<file path="src/rtl/uart_rx_param_top.sv">
// Parametrised UART receive channel: synchroniser, frame receiver FSM and
// receive FIFO with occupancy/threshold status and sticky error flags.
module uart_rx_param_top #(
  parameter int unsigned DATA_W  = 8,
  parameter int unsigned FIFO_AW = 5
) (
  input  logic               clk_i,
  input  logic               rstn_i,
  input  logic               rx_en_i,
  input  logic               rx_i,
  input  logic [15:0]        baud_div_i,
  input  logic               parity_en_i,
  input  logic               parity_odd_i,
  input  logic               stop2_i,
  input  logic               rd_en_i,
  input  logic               clr_err_i,
  input  logic [FIFO_AW:0]   thresh_i,
  output logic [DATA_W-1:0]  rdata_o,
  output logic               rvalid_o,
  output logic [FIFO_AW:0]   count_o,
  output logic               empty_o,
  output logic               full_o,
  output logic               thresh_o,
  output logic               busy_o,
  output logic               overrun_o,
  output logic               parity_err_o,
  output logic               frame_err_o
);

  localparam int unsigned DEPTH = 1 << FIFO_AW;
  localparam int unsigned CNT_W = FIFO_AW + 1;
  localparam int unsigned IDX_W = 3;

  typedef enum logic [2:0] {
    S_IDLE,
    S_START,
    S_DATA,
    S_PARITY,
    S_STOP
  } state_e;

  state_e              state_q, state_d;
  logic                sync1_q, sync2_q, prev_q;
  logic [15:0]         bitcnt_q, bitcnt_d;
  logic [IDX_W-1:0]    idx_q, idx_d;
  logic [DATA_W-1:0]   shift_q, shift_d;
  logic                par_bad_q, par_bad_d;
  logic                stop_bad_q, stop_bad_d;
  logic                stop_idx_q, stop_idx_d;
  logic                push_q, push_d;
  logic [DATA_W-1:0]   push_data_q, push_data_d;
  logic                busy_q;

  logic                fall_c, tick_half_c, tick_bit_c;
  logic                perr_set_c, ferr_set_c;
  logic [15:0]         half_c;

  logic [DATA_W-1:0]   mem_q [DEPTH];
  logic [FIFO_AW-1:0]  wptr_q, rptr_q;
  logic [CNT_W-1:0]    count_q, count_d;
  logic                empty_q, full_q, thresh_q;
  logic [DATA_W-1:0]   rdata_q;
  logic                rvalid_q;
  logic                ovr_q, perr_q, ferr_q;
  logic                do_pop_c, do_push_c, ovr_set_c;

  // Two-flop synchroniser idling high, plus previous value for edge detect
  always_ff @(posedge clk_i or negedge rstn_i) begin
    if (!rstn_i) begin
      sync1_q <= 1'b1;
      sync2_q <= 1'b1;
      prev_q  <= 1'b1;
    end else begin
      sync1_q <= rx_i;
      sync2_q <= sync1_q;
      prev_q  <= sync2_q;
    end
  end

  assign fall_c      = prev_q & ~sync2_q;
  assign half_c      = baud_div_i >> 1;
  assign tick_half_c = (bitcnt_q + 16'd1) == half_c;
  assign tick_bit_c  = (bitcnt_q + 16'd1) == baud_div_i;

  always_ff @(posedge clk_i or negedge rstn_i) begin
    if (!rstn_i) begin
      state_q     <= S_IDLE;
      bitcnt_q    <= '0;
      idx_q       <= '0;
      shift_q     <= '0;
      par_bad_q   <= 1'b0;
      stop_bad_q  <= 1'b0;
      stop_idx_q  <= 1'b0;
      push_q      <= 1'b0;
      push_data_q <= '0;
      busy_q      <= 1'b0;
    end else begin
      state_q     <= state_d;
      bitcnt_q    <= bitcnt_d;
      idx_q       <= idx_d;
      shift_q     <= shift_d;
      par_bad_q   <= par_bad_d;
      stop_bad_q  <= stop_bad_d;
      stop_idx_q  <= stop_idx_d;
      push_q      <= push_d;
      push_data_q <= push_data_d;
      busy_q      <= (state_d != S_IDLE);
    end
  end

  // Receiver next state; the frame outcome is decided on the final stop sample
  always_comb begin
    state_d     = state_q;
    bitcnt_d    = bitcnt_q + 16'd1;
    idx_d       = idx_q;
    shift_d     = shift_q;
    par_bad_d   = par_bad_q;
    stop_bad_d  = stop_bad_q;
    stop_idx_d  = stop_idx_q;
    push_d      = 1'b0;
    push_data_d = push_data_q;
    perr_set_c  = 1'b0;
    ferr_set_c  = 1'b0;
    case (state_q)
      S_IDLE: begin
        bitcnt_d = '0;
        if (rx_en_i && fall_c) begin
          state_d    = S_START;
          idx_d      = '0;
          par_bad_d  = 1'b0;
          stop_bad_d = 1'b0;
          stop_idx_d = 1'b0;
        end
      end
      S_START: begin
        if (tick_half_c) begin
          bitcnt_d = '0;
          state_d  = sync2_q ? S_IDLE : S_DATA;
        end
      end
      S_DATA: begin
        if (tick_bit_c) begin
          bitcnt_d = '0;
          shift_d  = {sync2_q, shift_q[DATA_W-1:1]};
          idx_d    = idx_q + IDX_W'(1);
          if (idx_q == IDX_W'(DATA_W - 1)) begin
            state_d = parity_en_i ? S_PARITY : S_STOP;
          end
        end
      end
      S_PARITY: begin
        if (tick_bit_c) begin
          bitcnt_d  = '0;
          par_bad_d = ((^shift_q) ^ sync2_q) != parity_odd_i;
          state_d   = S_STOP;
        end
      end
      S_STOP: begin
        if (tick_bit_c) begin
          bitcnt_d = '0;
          if (stop2_i && !stop_idx_q) begin
            stop_idx_d = 1'b1;
            stop_bad_d = stop_bad_q | ~sync2_q;
          end else begin
            state_d     = S_IDLE;
            perr_set_c  = par_bad_q;
            ferr_set_c  = stop_bad_q | ~sync2_q;
            push_d      = ~par_bad_q & ~stop_bad_q & sync2_q;
            push_data_d = shift_q;
          end
        end
      end
      default: state_d = S_IDLE;
    endcase
    // Disabling the receiver abandons any partial frame
    if (state_q != S_IDLE && !rx_en_i) begin
      state_d    = S_IDLE;
      push_d     = 1'b0;
      perr_set_c = 1'b0;
      ferr_set_c = 1'b0;
    end
  end

  assign do_pop_c  = rd_en_i & ~empty_q;
  assign do_push_c = push_q & (~full_q | do_pop_c);
  assign ovr_set_c = push_q & full_q & ~do_pop_c;
  assign count_d   = count_q + CNT_W'(do_push_c) - CNT_W'(do_pop_c);

  always_ff @(posedge clk_i) begin
    if (do_push_c) mem_q[wptr_q] <= push_data_q;
  end

  // FIFO pointers, registered status and sticky flags (set beats clear)
  always_ff @(posedge clk_i or negedge rstn_i) begin
    if (!rstn_i) begin
      wptr_q   <= '0;
      rptr_q   <= '0;
      count_q  <= '0;
      empty_q  <= 1'b1;
      full_q   <= 1'b0;
      thresh_q <= 1'b0;
      rdata_q  <= '0;
      rvalid_q <= 1'b0;
      ovr_q    <= 1'b0;
      perr_q   <= 1'b0;
      ferr_q   <= 1'b0;
    end else begin
      if (do_push_c) wptr_q <= wptr_q + FIFO_AW'(1);
      if (do_pop_c) begin
        rptr_q  <= rptr_q + FIFO_AW'(1);
        rdata_q <= mem_q[rptr_q];
      end
      rvalid_q <= do_pop_c;
      count_q  <= count_d;
      empty_q  <= (count_d == '0);
      full_q   <= (count_d == CNT_W'(DEPTH));
      thresh_q <= (count_d >= thresh_i) && (thresh_i != '0);
      ovr_q    <= (ovr_q  & ~clr_err_i) | ovr_set_c;
      perr_q   <= (perr_q & ~clr_err_i) | perr_set_c;
      ferr_q   <= (ferr_q & ~clr_err_i) | ferr_set_c;
    end
  end

  assign rdata_o      = rdata_q;
  assign rvalid_o     = rvalid_q;
  assign count_o      = count_q;
  assign empty_o      = empty_q;
  assign full_o       = full_q;
  assign thresh_o     = thresh_q;
  assign busy_o       = busy_q;
  assign overrun_o    = ovr_q;
  assign parity_err_o = perr_q;
  assign frame_err_o  = ferr_q;

endmodule

</file>
<file path="config.mk">
export PLATFORM = ihp-sg13g2
export DESIGN_NAME = uart_rx_param_top
export DESIGN_NICKNAME = d
export VERILOG_FILES = /design/src/rtl/uart_rx_param_top.sv
export SDC_FILE = /design/constraint.sdc
export NUM_CORES = 1
export LEC_CHECK = 0
export BUFFER_PORTS_ARGS = -buffer_cell sg13g2_buf_2
export CAP_MARGIN = 5
export CORE_UTILIZATION = 40
export DETAILED_ROUTE_END_ITERATION = 10
export SKIP_LAST_GASP = 1
export SLEW_MARGIN = 5
export SYNTH_ARGS = -nofsm -noshare
export SYNTH_HDL_FRONTEND = slang
export SYNTH_SLANG_ARGS = --single-unit
export TNS_END_PERCENT = 1
</file>
<file path="constraint.sdc">
create_clock -name clk_i -period 2.3 [get_ports clk_i]
set_clock_uncertainty 0.1 [all_clocks]
set_input_delay 0.115 -clock clk_i [delete_from_list [all_inputs] [get_ports clk_i]]
set_output_delay 0.115 -clock clk_i [all_outputs]
set_load 0.01 [all_outputs]
</file>
==> results of run 1 <==
## synth_stat cells (11+ instances only)
cell / number / area (um^2)
sg13g2_dfrbpq_1: 333 / 16300
sg13g2_or2_1: 11 / 99.8
sg13g2_o21ai_1: 34 / 308
sg13g2_nor3_1: 24 / 218
sg13g2_nor4_1: 27 / 294
sg13g2_nand2_1: 47 / 341
sg13g2_a21oi_1: 25 / 227
sg13g2_nor2_1: 39 / 283
sg13g2_buf_2: 17 / 154
sg13g2_nand4_1: 23 / 250
sg13g2_inv_1: 37 / 201
sg13g2_buf_1: 104 / 755
sg13g2_and2_1: 17 / 154
sg13g2_buf_8: 33 / 778
sg13g2_xnor2_1: 43 / 624
sg13g2_mux4_1: 80 / 3050
sg13g2_nand3_1: 27 / 245
sg13g2_nand2b_1: 21 / 191
sg13g2_nor2b_1: 27 / 245
sg13g2_buf_4: 13 / 189
sg13g2_mux2_1: 282 / 5120
## repair_timing
item / CTS / global route
endpoints found under the setup margin: 0 / 23
endpoints found under the hold margin: 10 / 0
hold buffers: 6 / 0
setup buffers: 0 / 2
resized for setup: 0 / 0
## report_power, final
| group | total (uW) | switching (uW) | internal, uW |
|---|---|---|---|
| clock | 5380 | 1750 | 3630 |
| combinational | 2620 | 891 | 1730 |
| sequential | 8130 | 122 | 8000 |
| total | 16100 | 2760 | 13400 |
## metrics by stage
stage                     hold slack (ps)  std cells  area (um^2)  total power (uW)
after global routing                 24.5       1691        35500             16500
after detailed placement             87.0       1625        32700             10800
after floorplan                      65.8       1601        33100             10400
final                                47.6       1691        35500             16100
after global placement               87.5       1625        32700             10800
after CTS                            1.26       1689        35400             16200
## cell type report
type / count / area share
clock buffers: 58 / 0.0736
tie cells: 256 / 0.0524
flip-flops and latches: 333 / 0.460
multi-input cells: 806 / 0.360
inverters: 37 / 0.00568
repair buffers: 201 / 0.0481
## per-layer routing
| layer | vias up | wire length (um) |
|---|---|---|
| Metal2 | 4884 | 28200 |
| Metal5 | - | 0 |
| Metal3 | 124 | 23300 |
| Metal4 | 0 | 770 |
| Metal1 | 5566 | - |
## how the worst min path moves through the flow
stage,start,endpoint,depth (start not counted)
floorplan,rx_i,sync1_q,1
global placement,sync1_q,sync2_q,0
detailed placement,sync1_q,sync2_q,0
CTS,thresh_i[4],thresh_o,4
global route,thresh_i[4],thresh_o,4
finish,thresh_i[4],thresh_o,4
## layout by cell type, fill, tap and decap left out, drive strengths merged, types with 27 or more instances in the layout
cell type / count
mux4: 80
nand2: 48
nor2b: 27
tiehi: 256
nor2: 40
nand3: 27
mux2: 284
xnor2: 43
inv: 37
nor4: 33
dfrbpq: 333
o21ai: 34
buf: 253
nor3: 27
## sequential cells by signal, indices dropped and copies added, names as in the netlist, 3 cells and up
signal       cells
bitcnt_q        16
count_o          6
idx_q            3
mem_q          256
push_data_q      8
rdata_o          8
rptr_q           5
shift_q          8
state_q          3
wptr_q           5
## tightest hold or removal path, stage by stage
cell and delay [ps]:
sg13g2_buf_2 50, sg13g2_inv_1 50, sg13g2_nor3_1 110, sg13g2_nor4_1 50
## cell families (layout without fill, tap and decap cells)
kind of cell | count (synthesis) | after routing
compound gates | 83 | 83
simple gates | 306 | 306
other cells | 1 | 256
buf+inv | 206 | 296
xor+xnor | 53 | 53
mux | 364 | 364
flops | 333 | 333
==> metrics, run 1 <==
largest net degree at the start of global routing 9; Critical Path End bitcnt_q[4]; post-synthesis cell type count 41; Final Wtd Congestion 0.455; unrepaired setup endpoints after global routing false; total vias in the final route 10600; drt pass-1 iters 4; routing usage on Metal4 0; utilization after layout 0.461; most used routing layer in global routing Metal2; Worst Hold Class in -> reg; Cells after Synth 1346; most common flop cell mapped by yosys sg13g2_dfrbpq_1; number of cells on the worst reg-to-reg path 10; total grt overflow 0; synthesized area divided by synthesized cell count 23.2 um^2; maximum net fanout on the critical path 7; library cell used as clock root buffer sg13g2_buf_16; quantity of I/O buffers inserted on ports 52; simple-gate portion of the synthesized area 0.0945; Tap Cells 0; wire length after detailed routing 52.3 mm; synthesized-area fraction occupied by ao, oa, aoi and oai cells 0.0273; sequential share of the synthesized area 0.522; run status finished, final reports clean; Critical Path Source Type flop; Inserted Diodes 0; total negative setup slack 0 ps; layout net count 1717; first-pass GRT wire length 81.6 mm; maximum operating frequency 473 MHz; TritonCTS Sinks 333; maximum level of the CTS H-tree 3; total count of hold-check failures in the final report 0; pwr dens 455 mW/mm^2; Final period util 0.919; Clk Latency, worst-skew pair 270 ps; Yosys warnings 1; cell family with most CP delay simple AND/OR/NAND/NOR gates; number of endpoints failing setup at the final stage 0; transition time at the pin with the least slew margin 457 ps; cell-by-cell listing of the critical path nand3_1, buf_4, nor2_1, mux2_2, a221oi_1, nand4_1, buf_2, a21oi_2, buf_1, nor4_1; mapped cell area 0.0313 mm^2; delay of the slowest critical-path stage 240 ps; critical path launch point bitcnt_q[2]; global routing usage on Metal3 0.114; clock tree buffer depth 3; worst reg2reg path endpoint bitcnt_q[4]; clock tree from TritonCTS done; CP max-delay cell sg13g2_dfrbpq_1; crit end category flop; dominant combinational cell family by area after synthesis multiplexers; final count of pins violating max slew 0; drc violations 0; start-to-end type of the worst setup path reg -> reg; number of antenna violations at the first check in global routing 0; buffer and inverter count on the worst path 3; number of global-route vias before repair 11400; Die Wd 315 um; total of flip-flops plus latches after synthesis 333; tightest slew margin relative to the limit 0.818; overall die height 315 um; area of all sequential standard cells 0.0163 mm^2; synthesis-to-layout area growth 13.4%; final worst slack 187 ps; clk slew on worst S/H paths 30 ps; R2R Setup Slk 190 ps; WP data arrival 2160 ps; Boundary Pins 53; pre-CTS WS 74.1 ps; vias per std cell 6.25; floorplan die area 0.0990 mm^2; worst flop-to-flop path startpoint bitcnt_q[2]; max-fanout violation count 0; portion of netlist area occupied by mux cells 0.262; initial core utilization 0.406; # Max-Cap Violations 0; total of fill cells in the finished design 4288; TritonCTS Buffers 51; reported leakage power 2.81 uW; clock period minus worst slack 2110 ps; area used by multi-input combinational logic 0.0128 mm^2; total number of placement rows 73; CP Data Required Time 2340 ps; post-route ant nets 0; count of cell instances traversed by the critical path 10; Placeable Area 0.0770 mm^2; xor/xnor share of the synthesized area 0.0246; global-route usage over all layers 0.0698; share of cells above drive strength 1 0.0917; peak supply drop 4.57 mV; half-perimeter wire length after placement 38.5 mm; fraction of Metal2 tracks used by global routing 0.170; number of design-rule violations left by the first detailed-router iteration 628; Avg WL per Cell 30.9 um
(Power assumes the default switching activity.)
==> inputs of run 2 (changes only) <==
--- a/config.mk
+++ b/config.mk
@@ -5,10 +5,12 @@
 export SDC_FILE = /design/constraint.sdc
 export NUM_CORES = 1
 export LEC_CHECK = 0
+export ABC_AREA = 1
 export BUFFER_PORTS_ARGS = -buffer_cell sg13g2_buf_2
 export CAP_MARGIN = 5
 export CORE_UTILIZATION = 40
 export DETAILED_ROUTE_END_ITERATION = 10
+export GPL_TIMING_DRIVEN = 1
 export SKIP_LAST_GASP = 1
 export SLEW_MARGIN = 5
 export SYNTH_ARGS = -nofsm -noshare
==> metrics, run 2 <==
clock tree buffer depth 3 (unchanged); Placeable Area 0.0724 mm^2 (-5.9%); final count of pins violating max slew 0 (unchanged); post-synth top area cell sg13g2_dfrbpq_1; initial core utilization 0.403 (-0.00347); floorplan die area 0.0930 mm^2 (-6.0%); unrepaired setup endpoints after global routing true; Top Registers mem_q (256), bitcnt_q (16); run status finished with violations; quantity of I/O buffers inserted on ports 52 (unchanged); instance count along the most critical hold path 5 (+1); Synth top area share 0.559 (+0.0376); WL Metal4 1.37 mm (+77%); mapped cell area 0.0292 mm^2 (-6.7%); reported leakage power 2.50 uW (-11%); Final period util 1.02 (+0.101); hold path startpoint stop2_i; wire length on Metal2 30.2 mm (+6.9%); Top Metal Used Metal4; share of cells above drive strength 1 0.0753 (-0.0163); drc violations 0 (unchanged); library cell used as clock root buffer sg13g2_buf_8; total count of hold-check failures in the final report 0 (unchanged); crit end category flop; number of global-route vias before repair 13600 (+19%); ranking of synthesized cells by area sg13g2_dfrbpq_1, sg13g2_nand2_1, sg13g2_o21ai_1; CP Data Required Time 2390 ps (+50 ps); Avg WL per Cell 24.5 um (-21%); number of endpoints failing setup at the final stage 27 (+27); Final Wtd Congestion 0.526 (+15%); clock period minus worst slack 2340 ps (+231 ps); vias per std cell 5.73 (-8.4%); synthesis-to-layout area growth 20.7%; final worst slack -44.6 ps (-231 ps); worst reg2reg path endpoint push_q; largest net degree at the start of global routing 9 (unchanged); wire length after detailed routing 57.9 mm (+11%); violations in the final reports negative setup slack; number of antenna violations at the first check in global routing 0 (unchanged); total grt overflow 0 (unchanged); total of fill cells in the finished design 4213 (-1.7%); maximum level of the CTS H-tree 3 (unchanged); post-synthesis cell type count 29 (-29%); WP data arrival 2440 ps (+280 ps); start-to-end type of the worst setup path reg -> reg; synthesized area divided by synthesized cell count 15.8 um^2 (-32%); Critical Path Source Type flop; list of most frequent post-synthesis cells sg13g2_nand2_1, sg13g2_dfrbpq_1, sg13g2_o21ai_1; TritonCTS Sinks 333 (unchanged); total of flip-flops plus latches after synthesis 333 (unchanged); leading cell type in the layout, fill and taps excluded sg13g2_nand2_1; Boundary Pins 53 (unchanged); R2R Setup Slk -40 ps (-230 ps); Final Power 16500 uW (+2.5%); number of cells on the worst reg-to-reg path 17 (+7); delay of the slowest critical-path stage 210 ps (-30 ps); number of flip-flops under the largest register name 256 (unchanged); register with the most flip-flops mem_q; pwr dens 470 mW/mm^2 (+3.3%); cell-by-cell listing of the critical path nand2_2, nor3_2, nand4_1, nor3_2, nand4_1, buf_2, nor3_2, nand2_2, nand2_2, xnor2_1, nor2b_2, nand3_1, nor2_2, buf_8, buf_1, inv_1, nor4_2; sequential share of the synthesized area 0.559 (+0.0376); WHS Endpoint stop_idx_q; Worst Hold Class in -> reg; total number of placement rows 71 (-2.7%); Yosys warnings 1 (unchanged); worst flop-to-flop path startpoint bitcnt_q[0]; post-route ant nets 0 (unchanged); maximum operating frequency 427 MHz (-9.9%); maximum net fanout on the critical path 7 (unchanged); overall die height 305 um (-3.0%); TritonCTS Buffers 51 (unchanged); Metal3 wire len 26.4 mm (+13%); utilization after layout 0.486 (+0.0252); tightest slew margin relative to the limit 0.826 (+0.00801); Cells after Synth 1851 (+38%); Die Wd 305 um (-3.0%); CP max-delay cell sg13g2_dfrbpq_2; Tap Cells 0 (unchanged); clk slew on worst S/H paths 30 ps (about the same); commonest cells after routing, fill and taps aside sg13g2_nand2_1, sg13g2_dfrbpq_1, sg13g2_o21ai_1; layout net count 2389 (+39%); transition time at the pin with the least slew margin 437 ps (-20.1 ps); Inserted Diodes 0 (unchanged); drt pass-1 iters 5 (+1); first-pass GRT wire length 89.7 mm (+10%); peak supply drop 13.0 mV (+180%); most common flop cell mapped by yosys sg13g2_dfrbpq_1; Clk Latency, worst-skew pair 340 ps (+70 ps); global-route usage over all layers 0.0802 (+0.0104); number of design-rule violations left by the first detailed-router iteration 616 (-1.9%); half-perimeter wire length after placement 43.5 mm (+13%); most instantiated library cell after synthesis sg13g2_nand2_1; clock tree from TritonCTS done; # Max-Cap Violations 0 (unchanged); total vias in the final route 13500 (+28%); max-fanout violation count 0 (unchanged)
## run 2: worst max path at each step
stage / startpoint / slack (ps) / cells after the start / end
after floorplan: bitcnt_q[1] / 170 / 18 / push_data_q[6]
after CTS: bitcnt_q[0] / -10 / 16 / push_data_q[1]
after detailed placement: bitcnt_q[0] / -10 / 16 / bitcnt_q[9]
final: bitcnt_q[0] / -40 / 17 / push_q
after global placement: bitcnt_q[0] / 50 / 22 / push_data_q[6]
after global routing: bitcnt_q[0] / -200 / 19 / busy_o
## run 2: metal layers
layer | GRT usage | up-vias
Metal5 | 0 | -
Metal4 | 0.00178 | 0
Metal3 | 0.134 | 223
Metal2 | 0.190 | 6134
Metal1 | - | 7179
## run 2: stage by stage
stage          cell area [um^2]  hold slack (ps)  TNS (ps)  worst slack [ps]  instances
2_1_floorplan             31000             65.8         0               174       2106
3_3_place_gp              32300             84.6         0              49.1       2269
3_5_place_dp              32300             86.8     -49.6             -13.7       2269
4_1_cts                   34900             16.0     -9.66             -9.66       2339
5_1_grt                   35200             54.0     -6380              -197       2363
6_report                  35200             62.8      -438             -44.6       2363
## run 2: area by class of cell
class	instances	area (um^2)	share of cell area
Clock buffer	58	2410	0.0686
Inverter	89	490	0.0139
Multi-Input combinational cell	1311	11500	0.326
Sequential cell	333	16300	0.464
Tie cell	256	1860	0.0528
Timing Repair Buffer	316	2630	0.0748
## run 2: logic make-up (layout without fill, tap and decap cells)
| family | Yosys count | in the layout | synth area share |
|---|---|---|---|
| flops | 333 | 333 | 0.559 |
| xor+xnor | 44 | 44 | 0.0219 |
| mux | 4 | 4 | 0.00249 |
| simple gates | 876 | 876 | 0.244 |
| compound gates | 387 | 387 | 0.123 |
| other cells | 1 | 256 | 0.000249 |
| buf+inv | 206 | 463 | 0.0489 |
## run 2: worst max-delay path: cells and delay by family (launching register included)
| family | cells | cell delay [ps] |
|---|---|---|
| and+or+nand+nor | 12 | 1430 |
| buffers and inverters | 4 | 330 |
| DFF | 1 | 210 |
| xor gates and xnor gates | 1 | 130 |
## run 2: what timing repair did
action                                  in CTS  in global routing
endpoints found under the setup margin      16                 43
hold buffers                                11                  0
resized for setup                            0                 27
pin swaps                                    1                 18
endpoints found under the hold margin        9                  0
setup buffers                                1                 24
## run 2: power breakdown
| part | internal [uW] | switching [uW] |
|---|---|---|
| Combinational | 1060 | 2100 |
| Sequential | 8170 | 122 |
| Clock | 3330 | 1750 |
==> inputs of run 3 (changes only) <==
--- a/config.mk
+++ b/config.mk
@@ -11,6 +11,7 @@
 export CORE_UTILIZATION = 40
 export DETAILED_ROUTE_END_ITERATION = 10
 export GPL_TIMING_DRIVEN = 1
+export MAX_ROUTING_LAYER = Metal4
 export SKIP_LAST_GASP = 1
 export SLEW_MARGIN = 5
 export SYNTH_ARGS = -nofsm -noshare
==> metrics, run 3 (synthesis results as in run 2) <==
crit end category flop; total number of placement rows 71 (unchanged); first-pass GRT wire length 89.9 mm (+0.22%); pwr dens 469 mW/mm^2 (about the same); Top Registers mem_q (256), bitcnt_q (16); area post-placement 0.0323 mm^2 (unchanged); final worst slack -48.5 ps (-3.84 ps); tightest slew margin relative to the limit 0.838 (+0.0121); commonest cells after routing, fill and taps aside sg13g2_nand2_1, sg13g2_dfrbpq_1, sg13g2_o21ai_1; clock tree buffer depth 3 (unchanged); TritonCTS Buffers 51 (unchanged); number of antenna violations at the first check in global routing 0 (unchanged); unrepaired setup endpoints after global routing true; floorplan die area 0.0930 mm^2 (unchanged); maximum net fanout on the critical path 7 (unchanged); quantity of I/O buffers inserted on ports 52 (unchanged); Clk Latency, worst-skew pair 340 ps (about the same); drt pass-1 iters 4 (-1); clock period minus worst slack 2350 ps (+3.84 ps); number of flip-flops under the largest register name 256 (unchanged); WP data arrival 2440 ps (about the same); layout net count 2390 (+0.042%); number of endpoints failing setup at the final stage 28 (+3.7%); Inserted Diodes 0 (unchanged); total grt overflow 0 (unchanged); overall die height 305 um (unchanged); number of design-rule violations left by the first detailed-router iteration 606 (-1.6%); post-layout instance count excluding filler cells 2364 (+0.042%); run status finished with violations; vias per std cell 5.69 (-0.72%); cell-by-cell listing of the critical path nand2_2, nor3_2, nand4_1, nor3_2, nand4_1, buf_2, nor3_2, nand2_2, nand2_2, xnor2_1, nor2b_2, nand3_1, nor2_2, buf_8, buf_1, inv_1, nor4_2; library cell used as clock root buffer sg13g2_buf_8; max-fanout violation count 0 (unchanged); post-route cell area 0.0352 mm^2 (about the same); Avg WL per Cell 24.5 um (-0.16%); half-perimeter wire length after placement 43.5 mm (unchanged); reported leakage power 2.50 uW (about the same); share of cells above drive strength 1 0.0757 (+0.000391); maximum operating frequency 426 MHz (-0.16%); clock tree from TritonCTS done; transition time at the pin with the least slew margin 406 ps (-30.2 ps); start-to-end type of the worst setup path reg -> reg; global-route usage over all layers 0.111 (+0.0305); leading cell type in the layout, fill and taps excluded sg13g2_nand2_1; Placeable Area 0.0724 mm^2 (unchanged); largest net degree at the start of global routing 9 (unchanged); violations in the final reports negative setup slack; CP max-delay cell sg13g2_dfrbpq_2; Final Wtd Congestion 0.653 (+24%); Worst Hold Class in -> reg; Critical Path Source Type flop; number of placed instances, taps included 2269 (unchanged); total vias in the final route 13400 (-0.68%); pre-CTS WS -13.7 ps (unchanged); final count of pins violating max slew 0 (unchanged); total of fill cells in the finished design 4210 (-0.071%); Die Wd 305 um (unchanged); clk slew on worst S/H paths 30 ps (about the same); peak supply drop 12.9 mV (-0.56%); post-route ant nets 0 (unchanged); Tap Cells 0 (unchanged); total count of hold-check failures in the final report 0 (unchanged); TritonCTS Sinks 333 (unchanged); Boundary Pins 53 (unchanged); synthesis-to-layout area growth 20.7% (about the same); wire length after detailed routing 57.8 mm (-0.12%); # Max-Cap Violations 0 (unchanged); register with the most flip-flops mem_q; CP Data Required Time 2400 ps (about the same); number of global-route vias before repair 13700 (+0.80%); drc violations 0 (unchanged); utilization after layout 0.486 (about the same); initial core utilization 0.403 (unchanged); maximum level of the CTS H-tree 3 (unchanged); delay of the slowest critical-path stage 210 ps (about the same); Final period util 1.02 (+0.00167)
run 3: worst max-delay path, delay by kind of cell (launching register included):
family | cells | cell delay (ps)
and+or+nand+nor | 12 | 1460
xor gates and xnor gates | 1 | 130
DFF | 1 | 210
buffers and inverters | 4 | 330
run 3: path summary, 6_finish.rpt:
kind	cells after the start	slack (ps)	end	startpoint
min	5	60	stop_idx_q	stop2_i
min reg2reg	0	90	sync2_q	sync1_q
min in group asynchronous	2	260	frame_err_o	rstn_i
max	17	-50	push_q	bitcnt_q[0]
max in group asynchronous	5	1100	rvalid_o	rstn_i
max reg2reg	17	-50	push_q	bitcnt_q[0]
run 3: through the flow:
| step | TNS (ps) | total power, uW | hold slack, ps |
|---|---|---|---|
| 5_1_grt | -6350 | 17100 | 52.9 |
| 2_1_floorplan | 0 | 10300 | 65.8 |
| 3_5_place_dp | -49.6 | 11500 | 86.8 |
| 3_3_place_gp | 0 | 11400 | 84.6 |
| 4_1_cts | -9.66 | 16500 | 16.0 |
| 6_report | -516 | 16500 | 57.3 |
run 3: report_power, final:
part / switching, uW / internal, uW / total (uW)
clock: 1750 / 3330 / 5080
sequential: 123 / 8170 / 8290
combinational: 2090 / 1060 / 3150
total: 3960 / 12600 / 16500
run 3: repair_timing:
item | CTS | global route
hold buffers | 11 | 0
setup buffers | 1 | 25
endpoints found under the hold margin | 9 | 0
pin swaps | 1 | 18
endpoints found under the setup margin | 16 | 43
resized for setup | 0 | 28
run 3: area by class of cell:
class / instances / area [um^2] / share of cell area
timing repair buffer: 317 / 2640 / 0.0749
sequential: 333 / 16300 / 0.463
multi-input combinational: 1311 / 11500 / 0.326
clock buffer: 58 / 2410 / 0.0685
inverter: 89 / 490 / 0.0139
tie: 256 / 1860 / 0.0528
run 3: per-layer routing:
| metal | vias to the layer above | GRT usage | wire length [um] |
|---|---|---|---|
| Metal4 | 0 | 0.00274 | 1700 |
| Metal5 | - | - | 0 |
| Metal1 | 7177 | - | - |
| Metal3 | 209 | 0.134 | 26300 |
| Metal2 | 6058 | 0.189 | 29900 |
